$ cat src/rtl/npu_wr_sched.sv
// npu_wr_sched: grants one requester (binner or loader) a whole frame of pixel writes, then pulses npu_start.
// Latency: one cycle from an accepted in-range transfer to npu_write_en with registered npu_addr/npu_data.
// Backpressure: only the frame owner sees ready, and only in FILL; both readies are low in IDLE/START/WAIT.
// Option: define NPU_WR_SCHED_TIMEOUT_EN to abort a frame after 1024 transfer-free cycles in FILL.
module npu_wr_sched #(
   parameter int NUM_PIXELS = 3072,
   parameter int ADDR_W     = 12,
   parameter int DATA_W     = 8
) (
   input  logic              npu_clk,
   input  logic              npu_rst,
   input  logic              bin_valid,
   input  logic [ADDR_W-1:0] bin_addr,
   input  logic [DATA_W-1:0] bin_data,
   output logic              bin_ready,
   input  logic              ldr_valid,
   input  logic [ADDR_W-1:0] ldr_addr,
   input  logic [DATA_W-1:0] ldr_data,
   output logic              ldr_ready,
   output logic              npu_write_en,
   output logic [ADDR_W-1:0] npu_addr,
   output logic [DATA_W-1:0] npu_data,
   output logic              npu_start,
   input  logic              npu_done,
   output logic              err_addr,
   output logic              timeout_err
);

   localparam int                CNT_W      = $clog2(NUM_PIXELS + 1);
   localparam int                LIM_W      = ADDR_W + 1;
   localparam logic [LIM_W-1:0]  ADDR_LIMIT = LIM_W'(NUM_PIXELS);
   localparam logic [CNT_W-1:0]  CNT_LAST   = CNT_W'(NUM_PIXELS - 1);

   typedef enum logic [1:0] {IDLE, FILL, START, WAIT} state_t;

   state_t            state, state_nxt;
   logic              owner, owner_nxt;   // 0: binner, 1: loader
   logic [CNT_W-1:0]  count;
   logic              sel_valid;
   logic [ADDR_W-1:0] sel_addr;
   logic [DATA_W-1:0] sel_data;
   logic              in_range;
   logic              xfer;
   logic              wr_fire;
   logic              abort;

   // Only the owner's request is ever looked at; the other side simply sees ready low.
   assign sel_valid = owner ? ldr_valid : bin_valid;
   assign sel_addr  = owner ? ldr_addr  : bin_addr;
   assign sel_data  = owner ? ldr_data  : bin_data;
   assign in_range  = {1'b0, sel_addr} < ADDR_LIMIT;
   assign xfer      = (state == FILL) && sel_valid;
   assign wr_fire   = xfer && in_range;

   // State and owner registers; reset abandons any frame in flight.
   always_ff @(posedge npu_clk) begin
      if (npu_rst) begin
         state <= IDLE;
         owner <= 1'b0;
      end else begin
         state <= state_nxt;
         owner <= owner_nxt;
      end
   end

   // Next-state, ownership grant and handshake outputs.
   always_comb begin
      state_nxt = state;
      owner_nxt = owner;
      bin_ready = 1'b0;
      ldr_ready = 1'b0;
      npu_start = 1'b0;
      case (state)
         IDLE: begin
            // Binner has priority when both ask in the same cycle.
            if (bin_valid) begin
               owner_nxt = 1'b0;
               state_nxt = FILL;
            end else if (ldr_valid) begin
               owner_nxt = 1'b1;
               state_nxt = FILL;
            end
         end
         FILL: begin
            bin_ready = ~owner;
            ldr_ready = owner;
            if (wr_fire && (count == CNT_LAST)) begin
               state_nxt = START;
            end else if (abort) begin
               owner_nxt = 1'b0;
               state_nxt = IDLE;
            end
         end
         START: begin
            // Coincides with the final write, which is registered one cycle after its transfer.
            npu_start = 1'b1;
            state_nxt = WAIT;
         end
         WAIT: begin
            if (npu_done) begin
               owner_nxt = 1'b0;
               state_nxt = IDLE;
            end
         end
         default: state_nxt = IDLE;
      endcase
   end

   // Frame write counter: counts accepted in-range writes, duplicates included.
   always_ff @(posedge npu_clk) begin
      if (npu_rst) begin
         count <= '0;
      end else if (((state == WAIT) && npu_done) || abort) begin
         count <= '0;
      end else if (wr_fire) begin
         count <= count + CNT_W'(1);
      end
   end

   // NPU write port and sticky address error; out-of-range beats are consumed silently.
   always_ff @(posedge npu_clk) begin
      if (npu_rst) begin
         npu_write_en <= 1'b0;
         npu_addr     <= '0;
         npu_data     <= '0;
         err_addr     <= 1'b0;
      end else begin
         npu_write_en <= wr_fire;
         if (wr_fire) begin
            npu_addr <= sel_addr;
            npu_data <= sel_data;
         end
         if (xfer && !in_range) begin
            err_addr <= 1'b1;
         end
      end
   end

`ifdef NPU_WR_SCHED_TIMEOUT_EN
   logic [9:0] idle_cnt;

   // Abort on the 1024th consecutive transfer-free cycle of FILL.
   assign abort = (state == FILL) && !xfer && (idle_cnt == 10'd1023);

   // Idle-cycle counter, restarted by every transfer and outside FILL.
   always_ff @(posedge npu_clk) begin
      if (npu_rst || (state != FILL) || xfer) begin
         idle_cnt <= '0;
      end else begin
         idle_cnt <= idle_cnt + 10'd1;
      end
   end

   // Sticky record that a frame was dropped for inactivity.
   always_ff @(posedge npu_clk) begin
      if (npu_rst) begin
         timeout_err <= 1'b0;
      end else if (abort) begin
         timeout_err <= 1'b1;
      end
   end
`else
   assign abort       = 1'b0;
   assign timeout_err = 1'b0;
`endif

endmodule
$ cat config.mk
export PLATFORM = asap7
export DESIGN_NAME = npu_wr_sched
export DESIGN_NICKNAME = d
export VERILOG_FILES = /design/src/rtl/npu_wr_sched.sv
export SDC_FILE = /design/constraint.sdc
export NUM_CORES = 1
export LEC_CHECK = 0
export BUFFER_PORTS_ARGS = -buffer_cell BUFx4_ASAP7_75t_R
export CAP_MARGIN = 5
export CORE_MARGIN = 1.2
export CORE_UTILIZATION = 40
export CORNER = BC
export DETAILED_ROUTE_END_ITERATION = 6
export MAX_ROUTING_LAYER = M5
export PLACE_DENSITY_LB_ADDON = 0.08
export SETUP_SLACK_MARGIN = 30.0
export SYNTH_ARGS = -nofsm -noshare
export SYNTH_HDL_FRONTEND = slang
export SYNTH_SLANG_ARGS = --single-unit
$ cat constraint.sdc
# times in ps, capacitances in fF
create_clock -name npu_clk -period 200 [get_ports npu_clk]
set_input_delay 30 -clock npu_clk [delete_from_list [all_inputs] [get_ports npu_clk]]
set_output_delay 30 -clock npu_clk [all_outputs]
set_load 10 [all_outputs]
==> results of run 1 <==
metal layers:
layer / global-route usage (%) / routed length, um
M2: 15.3 / 263
M5: 3.25 / 40
M4: 2.78 / 59
M7: - / 0
M3: 12.6 / 272
M6: - / 0
state kept, by name, indices dropped and copies added (netlist names):
| register | flops |
|---|---|
| count | 12 |
| err_addr | 1 |
| npu_addr | 12 |
| npu_data | 8 |
| npu_write_en | 1 |
| owner | 1 |
| state | 2 |
cell type report:
cell class / instances / area, sq um / share of cell area (%)
Sequential cell: 37 / 10.8 / 26.9
Clock buffer: 8 / 0.583 / 1.45
Tie cell: 1 / 0.0437 / 0.109
Inverter: 35 / 1.56 / 3.89
Multi-Input combinational cell: 146 / 15.0 / 37.5
Timing Repair Buffer: 99 / 10.4 / 25.9
Tap cell: 60 / 1.75 / 4.36
logic make-up after synthesis:
kind of cell	synth area share [%]
flops	38.0
xor+xnor	0.564
compound gates	26.0
other cells	0.154
buf+inv	9.24
simple gates	26.1
layout by cell type (no fill, tap or decap), types with 2 or more instances in the layout:
master    synthesis  layout
OAI21x1           4       4
AO21x1           25      25
INVx1            34      33
NOR2x1            3       3
NAND2x1           4       4
AND4x1            3       3
INVx2             1       2
OR4x2             4       4
OA21x2            5       5
BUFx6f            0       9
BUFx4f            1       2
OR5x1             2       2
OR4x1             2       2
AOI21x1           3       3
DFFHQNx1         37      37
AO31x2            3       3
BUFx3             1      21
OR3x4             3       3
AND2x2           24      23
OR2x2            18      18
OA211x2          23      23
BUFx4             0      66
OR3x1             5       4
AND3x1            8       8
BUFx2            12       8
where the power goes:
group          switching (mW)  internal, mW  total, mW
Clock                  0.0882        0.0527      0.141
Sequential            0.00506         0.298      0.303
Combinational           0.109         0.115      0.225
Total                   0.202         0.466      0.668
worst paths after layout:
check	to	slack, ps
min reg2reg	npu_addr[11]	42
min	npu_addr[11]	2
max	count[7]	7
max reg2reg	count[7]	7
what timing repair did:
action	4_1_cts	5_1_grt
gates cloned	1	0
setup endpoints to repair	35	38
pin swaps	14	1
gates resized for setup	11	6
setup buffers	12	0
critical path, stage by stage (launching register included):
cell	delay, ps
DFFHQNx1	49
AND2x2	21
AO32x1	24
OR3x2	30
BUFx6f	16
OR5x1	30
AOI221x1	13
==> impl_metrics.json, run 1 <==
{
  "cellLeakagePower_nw": 29.2,
  "finalNetCount": 370,
  "drt.antenna.violating_nets": 0,
  "io_buffers": 69,
  "synth.area.top_cells": "DFFHQNx1 38%, OA211x2 9.4%, AO21x1 7.7%",
  "grt_max_degree": 25,
  "setup_ws_ps": 7.00,
  "yosysTopAreaCell": "DFFHQNx1",
  "cts_tree": "built",
  "nFillCells": 373,
  "synth_cells": 233,
  "dp.final_hpwl_um": 468,
  "fmax_ghz": 5.18,
  "drc": 0,
  "hp-class": "in -> reg",
  "slew_viol_final": 0,
  "synth_area_sq_um": 28.4,
  "initial_core_util_pct": 41.9,
  "clock_tree.buffer_depth": 2,
  "period_share_pct": 96.5,
  "required_ps": 229,
  "rows": 30,
  "arrival_ps": 222,
  "cts.sinks": 37,
  "holdCritStartpoint": "npu_rst",
  "io_pins": 71,
  "post-route-util_pct": 59.2,
  "clk_pin_slew_worst_paths_ps": 24,
  "finalSetupTns_ps": 0,
  "clk_latency_ps": 38,
  "setup_viol": 0,
  "grt_overflow": 0,
  "pre_cts_ws_ps": -4.96,
  "holdWs_ps": 1.89,
  "min_path_cells": 2,
  "drtPass1Iterations": 3,
  "hold_buffers": 0,
  "final-instance-count-excl-fill": 386,
  "outcome": "complete, no violations",
  "avgSynthCellArea_sq_um": 0.122,
  "seq_area_frac_synth_pct": 38.0,
  "yosys-top-cells-count": "37 x DFFHQNx1, 34 x INVx1, 25 x AO21x1",
  "power_mw": 0.668,
  "place_area_sq_um": 37.8,
  "synth_cell_types": 31,
  "worstSetupStartpoint": "owner",
  "r2r-start": "owner",
  "grtUsageTotal_pct": 8.98,
  "peakVddDrop_mv": 4.50,
  "synth-async-reset-ratio_pct": 0,
  "fin_skew_ps": 3.61,
  "cts_made_buffers": 5,
  "dr_total_vias": 2351,
  "hold_viol": 0,
  "synth_most_common_cell": "DFFHQNx1",
  "syn_nets": 278,
  "start_kind": "register",
  "drt_wl_total_um": 635,
  "worst_pin_slew_ps": 105,
  "synth-warning-count": 1,
  "cp-end-kind": "register",
  "die_h_um": 10.8,
  "crit_fanout": 6,
  "yosys_register_bits": 37,
  "synth.top_cell.area_share_pct": 38.0,
  "cts_max_level": 2,
  "grt_pass1_vias": 2335,
  "root_buffer": "BUFx2",
  "final_area_sq_um": 40.1,
  "antenna_cells": 0,
  "maxCapViolations": 0,
  "chipWidth_um": 10.8,
  "wl_per_cell_um": 1.65,
  "numPlacedInstances": 365,
  "drive_gt1_share_pct": 59.2,
  "syn_to_final_growth_pct": 41.3,
  "path_class": "reg -> reg",
  "core_sq_um": 67.8,
  "rsz0062_at_grt": "yes",
  "maxSlewHeadroom_pct": 67.1,
  "synth-main-ff-cell": "DFFHQNx1",
  "via_per_inst": 6.09,
  "dieArea_sq_um": 117,
  "reg2regPathDepth": 6,
  "drt_iter0_drc": 40,
  "power_density_nw_per_um2": 16600,
  "grt_pass1_wl_um": 1020,
  "period_needed_ps": 193,
  "gp_congestion": 0.557
}
No activity file was read; power rests on OpenSTA's default activity.
==> run 2, diff against run 1 <==
--- a/config.mk
+++ b/config.mk
@@ -10,6 +10,7 @@
 export CORE_MARGIN = 1.2
 export CORE_UTILIZATION = 40
 export CORNER = BC
+export CTS_BUF_LIST = BUFx2_ASAP7_75t_R
 export DETAILED_ROUTE_END_ITERATION = 6
 export MAX_ROUTING_LAYER = M5
 export PLACE_DENSITY_LB_ADDON = 0.08
==> constraint.sdc (replaced) <==
# times in ps, capacitances in fF
create_clock -name npu_clk -period 228 [get_ports npu_clk]
set_input_delay 34.2 -clock npu_clk [delete_from_list [all_inputs] [get_ports npu_clk]]
set_output_delay 34.2 -clock npu_clk [all_outputs]
set_load 10 [all_outputs]
==> run 2 against run 1 <==
  * Clock skew down 0.84 ps
  * Global-route usage down 0.36 points
  * Final area down 2.5%
  * Setup slack better by 19 ps
  * Clock power down 16%
  * Die area unchanged
==> impl_metrics.json, run 2 (synthesis results as in run 1) <==
{
  "nFillCells": 402,
  "wl_per_cell_um": 1.61,
  "cts_tree": "built",
  "period_needed_ps": 202,
  "drc": 0,
  "initial_core_util_pct": 41.9,
  "multiInputGateArea_sq_um": 15.2,
  "required_ps": 255,
  "dp.final_hpwl_um": 466,
  "cts.sinks": 37,
  "grt_overflow": 0,
  "critical_path.cell_chain": "BUFx3, AND2x4, AOI21x1, OR3x2, BUFx6f, OR5x1, AOI221x1",
  "clkPwrFrac_pct": 20.6,
  "pre_cts_ws_ps": 22.5,
  "dr_total_vias": 2232,
  "maxSlewHeadroom_pct": 66.9,
  "grt_pass1_wl_um": 981,
  "drive_gt1_share_pct": 58.4,
  "worst_pin_slew_ps": 106,
  "layout_commonest_cell": "BUFx4",
  "cts_made_buffers": 5,
  "finalSetupTns_ps": 0,
  "cellLeakagePower_nw": 27.8,
  "crit_buf_inv": 2,
  "io_pins": 71,
  "drtPass1Iterations": 2,
  "p_seq_share_pct": 46.2,
  "path_class": "reg -> reg",
  "slowest_delay_ps": 50,
  "reg_top3": "count x12, npu_addr x12, npu_data x8",
  "crit_fanout": 6,
  "gp_congestion": 0.533,
  "clock_tree.buffer_depth": 2,
  "cts_max_level": 2,
  "rsz0062_at_grt": "yes",
  "hp-class": "in -> reg",
  "drt_wl_total_um": 607,
  "period_share_pct": 88.6,
  "holdWs_ps": 6.57,
  "fmax_ghz": 4.95,
  "arrival_ps": 229,
  "chipWidth_um": 10.8,
  "io_buffers": 69,
  "worst_path_max_delay_cell": "DFFHQNx1",
  "clk_pin_slew_worst_paths_ps": 24,
  "p_sw_mw": 0.179,
  "clk_latency_ps": 38,
  "drt_iter0_drc": 31,
  "maxCapViolations": 0,
  "peakVddDrop_mv": 3.12,
  "p_int_mw": 0.396,
  "regArea_sq_um": 10.8,
  "crit_family": "simple AND/OR/NAND/NOR gates",
  "antenna_cells": 0,
  "setup_viol": 0,
  "setup_ws_ps": 25.9,
  "via_per_inst": 5.92,
  "fin_skew_ps": 2.77,
  "root_buffer": "BUFx2",
  "grtUsageTotal_pct": 8.62,
  "cp-end-kind": "register",
  "switching_share_pct": 31.2,
  "power_density_nw_per_um2": 14700,
  "hold_viol": 0,
  "die_h_um": 10.8,
  "outcome": "complete, no violations",
  "dieArea_sq_um": 117,
  "finalNetCount": 361,
  "p_comb_share_pct": 33.3,
  "core_sq_um": 67.8,
  "final_cell_mix": "67 x BUFx4, 37 x DFFHQNx1, 34 x INVx1, 25 x AO21x1",
  "slew_viol_final": 0,
  "start_kind": "register",
  "grt_max_degree": 25,
  "drt.antenna.violating_nets": 0,
  "syn_to_final_growth_pct": 37.7,
  "rows": 30,
  "grt_pass1_vias": 2208
}
[run 2: metrics by stage]
step / cell area, sq um / utilization (%) / power [mW] / std cells
2_1_floorplan: 28.4 / - / 0.398 / 233
5_1_grt: 39.1 / 57.7 / 0.594 / 377
3_5_place_dp: 37.3 / 55.0 / 0.459 / 359
3_3_place_gp: 37.3 / 55.0 / 0.458 / 359
4_1_cts: 38.8 / 57.2 / 0.576 / 376
6_report: 39.1 / 57.7 / 0.575 / 377
[run 2: timing repair]
action / 4_1_cts / 5_1_grt
hold buffers: 0 / 0
pin swaps: 4 / 1
setup endpoints to repair: 7 / 30
cloned: 0 / 0
setup buffers: 9 / 1
gates resized for setup: 2 / 5
[run 2: layout make-up]
cell class / count / area share (%)
flip-flops and latches: 37 / 27.6
multi-input cells: 146 / 38.8
inverters: 35 / 3.95
tie cells: 1 / 0.112
repair buffers: 90 / 23.7
clock buffers: 6 / 1.12
clock inverters: 2 / 0.298
well taps: 60 / 4.47
[run 2: routing by layer]
layer	GRT usage (%)	up-vias	part of all wire (%)	wire, um
M7	-	-	0	0
M6	-	0	0	0
M5	3.14	0	6.1	37
M4	2.89	41	9.6	58
M3	12.0	111	43	259
M2	14.6	1129	41	251
M1	-	951	-	-
[run 2: worst paths after layout]
path	start	to	slack, ps	cells past startpoint
worst max register to register	owner	count[7]	26	7
worst min-delay path	npu_rst	npu_addr[11]	7	2
worst min register to register	count[7]	count[7]	41	1
worst max-delay path	owner	count[7]	26	7
[run 2: power groups by stage]
stage                     sequential (mW)  combinational [mW]  clock, mW
after floorplan                     0.276               0.122          0
after global placement              0.276               0.183          0
after detailed placement            0.276               0.183          0
after CTS                           0.266               0.190      0.121
after global routing                0.266               0.199      0.129
final                               0.266               0.191      0.118
[run 2: worst reg2reg max path, stage delays in order, from the launching register on]
cell and delay [ps]:
DFFHQNx1 50, BUFx3 19, AND2x4 14, AOI21x1 13, OR3x2 30, BUFx6f 16
OR5x1 37, AOI221x1 13
==> run 3, diff against run 2 <==
--- a/config.mk
+++ b/config.mk
@@ -5,6 +5,7 @@
 export SDC_FILE = /design/constraint.sdc
 export NUM_CORES = 1
 export LEC_CHECK = 0
+export ABC_AREA = 1
 export BUFFER_PORTS_ARGS = -buffer_cell BUFx4_ASAP7_75t_R
 export CAP_MARGIN = 5
 export CORE_MARGIN = 1.2
==> constraint.sdc (replaced) <==
# times in ps, capacitances in fF
create_clock -name npu_clk -period 200 [get_ports npu_clk]
set_input_delay 30 -clock npu_clk [delete_from_list [all_inputs] [get_ports npu_clk]]
set_output_delay 30 -clock npu_clk [all_outputs]
set_load 10 [all_outputs]
==> run 3 against run 2 <==
  * Sequential cell count stayed put
  * Synthesized cell count is 9.9% higher
  * Highest routed layer unchanged
  * Largest power group is now combinational logic
  * Total power grew 36%
  * First-iteration DRC count down 26%
  * Final area grew 7.0%
  * Combinational power rose by 69%
==> impl_metrics.json, run 3 <==
{
  "root_buffer": "BUFx2",
  "ff2ff_setup_slack_ps": 7,
  "synth_cells": 256,
  "yosys-top-cells-count": "41 x INVx1, 41 x OA21x2, 37 x DFFHQNx1",
  "dr_total_vias": 2310,
  "grt_overflow": 0,
  "grt_pass1_wl_um": 1020,
  "path_class": "reg -> reg",
  "holdWs_ps": 4.45,
  "dp.final_hpwl_um": 469,
  "cts_tree": "built",
  "seq_area_frac_synth_pct": 36.4,
  "die_h_um": 11.0,
  "antenna_cells": 0,
  "p_comb_share_pct": 41.1,
  "post-route-util_pct": 58.6,
  "cellLeakagePower_nw": 28.9,
  "p_sw_mw": 0.275,
  "clock_tree.buffer_depth": 2,
  "slew_viol_final": 0,
  "worst_pin_slew_ps": 43.0,
  "maxSlewHeadroom_pct": 86.6,
  "syn_nets": 301,
  "period_share_pct": 96.5,
  "fin_skew_ps": 3.48,
  "cts.sinks": 37,
  "synth-main-ff-cell": "DFFHQNx1",
  "synth.top_cell.area_share_pct": 36.4,
  "drt_iter0_drc": 23,
  "nFillCells": 428,
  "initial_core_util_pct": 41.5,
  "via_per_inst": 5.62,
  "arrival_ps": 225,
  "cts_max_level": 2,
  "synth.area.top_cells": "DFFHQNx1 36%, OA21x2 14%, AO21x1 7.7%",
  "dieArea_sq_um": 121,
  "fmax_ghz": 5.18,
  "hold_viol": 0,
  "rsz0062_at_grt": "yes",
  "core_sq_um": 71.4,
  "clk_latency_ps": 40,
  "final-instance-count-excl-fill": 411,
  "wl_per_cell_um": 1.52,
  "synth-async-reset-ratio_pct": 0,
  "setup_ws_ps": 7.03,
  "grt_max_degree": 20,
  "clk_pin_slew_worst_paths_ps": 26,
  "switching_share_pct": 35.1,
  "synth_cell_types": 22,
  "cts_made_buffers": 5,
  "period_needed_ps": 193,
  "crit_fanout": 7,
  "maxCapViolations": 0,
  "hold_buffers": 0,
  "worstReg2RegEnd": "count[5]",
  "grtUsageTotal_pct": 8.32,
  "io_buffers": 69,
  "drtPass1Iterations": 2,
  "setup_viol": 0,
  "worstSetupStartpoint": "owner",
  "power_mw": 0.785,
  "avgSynthCellArea_sq_um": 0.116,
  "drive_gt1_share_pct": 52.4,
  "numPlacedInstances": 383,
  "power_density_nw_per_um2": 18700,
  "endpoint": "count[5]",
  "drt.antenna.violating_nets": 0,
  "synth_area_sq_um": 29.6,
  "final_cell_mix": "67 x BUFx4, 41 x INVx1, 41 x OA21x2, 36 x DFFHQNx1, 26 x AO21x1",
  "rows": 31,
  "synth-warning-count": 1,
  "io_pins": 71,
  "finalNetCount": 393,
  "peakVddDrop_mv": 4.06,
  "start_kind": "register",
  "reg_top3": "count x12, npu_addr x12, npu_data x8",
  "cp-end-kind": "register",
  "gp_congestion": 0.542,
  "outcome": "complete, no violations",
  "p_int_mw": 0.509,
  "grt_pass1_vias": 2283,
  "pre_cts_ws_ps": -7.99,
  "drt_wl_total_um": 626,
  "chipWidth_um": 11.0,
  "p_seq_share_pct": 40.6,
  "clkPwrFrac_pct": 18.3,
  "r2r-start": "owner",
  "yosys_register_bits": 37,
  "yosysTopAreaCell": "DFFHQNx1",
  "required_ps": 233,
  "syn_to_final_growth_pct": 41.3,
  "drc": 0,
  "reg2regPathDepth": 8,
  "layout_commonest_cell": "BUFx4",
  "hp-class": "in -> reg"
}
## run 3: layout make-up
cell class / count / area [sq um] / share of cell area (%)
Tap cell: 62 / 1.81 / 4.32
Inverter: 44 / 1.98 / 4.74
Multi-Input combinational cell: 160 / 16.1 / 38.4
Tie cell: 1 / 0.0437 / 0.104
Sequential cell: 37 / 10.8 / 25.8
Clock buffer: 5 / 0.365 / 0.870
Timing Repair Buffer: 99 / 10.6 / 25.2
Clock inverter: 3 / 0.219 / 0.522
## run 3: repair_timing
item                                    in CTS  in global routing
setup buffers                               14                  4
gates resized for setup                     16                 15
endpoints found under the setup margin      35                 38
pin swaps                                    5                  6
cloned                                       1                  1
## run 3: power by group through the flow
stage                     logic (mW)  clock network, mW  registers [mW]
after floorplan                0.210                  0           0.329
after global placement         0.282                  0           0.331
after detailed placement       0.283                  0           0.331
after CTS                      0.311              0.147           0.319
after global routing           0.335              0.154           0.320
final                          0.323              0.143           0.319
## run 3: worst max-delay path, cell delays in order (launching register included)
cell      delay (ps)
DFFHQNx2          56
BUFx6f            19
OR2x2             19
NAND2x2            9
OAI21x1           16
BUFx6f            22
NOR2x2            13
AND2x4            16
OA21x2            15
## run 3: routing by layer
| metal | routed length [um] | vias up | GRT usage, % | share of wire (%) |
|---|---|---|---|---|
| M4 | 31 | 50 | 2.04 | 5.0 |
| M5 | 42 | 0 | 3.00 | 6.7 |
| M2 | 259 | 1177 | 13.7 | 41 |
| M1 | - | 988 | - | - |
| M6 | 0 | 0 | - | 0 |
| M7 | 0 | - | - | 0 |
| M3 | 292 | 95 | 12.4 | 47 |
## run 3: stage by stage
| step | setup TNS (ps) | area, sq um |
|---|---|---|
| final | 0 | 41.9 |
| after global routing | -0.617 | 41.9 |
| after CTS | 0 | 41.0 |
| after detailed placement | -38.1 | 38.5 |
| after global placement | -6.75 | 38.5 |
| after floorplan | 0 | 30.0 |
## run 3: kinds of logic (layout without fill, tap and decap cells)
family | count (synthesis) | count (layout) | synth area share [%]
AOI/OAI and AO/OA | 87 | 87 | 29.7
and+or+nand+nor | 72 | 72 | 22.5
buffers and inverters | 58 | 151 | 10.7
DFF | 37 | 37 | 36.4
other | 1 | 1 | 0.148
xor gates and xnor gates | 1 | 1 | 0.541
## run 3: how the worst min path moves through the flow
| stage | end | start | slack, ps | depth (start not counted) |
|---|---|---|---|---|
| after CTS | state[1] | npu_rst | 3 | 2 |
| after floorplan | npu_addr[10] | npu_addr[10] | 35 | 1 |
| final | state[1] | npu_rst | 4 | 2 |
| after global routing | owner | npu_rst | 3 | 2 |
| after global placement | npu_addr[10] | npu_addr[10] | 36 | 1 |
| after detailed placement | npu_addr[11] | npu_addr[11] | 36 | 1 |
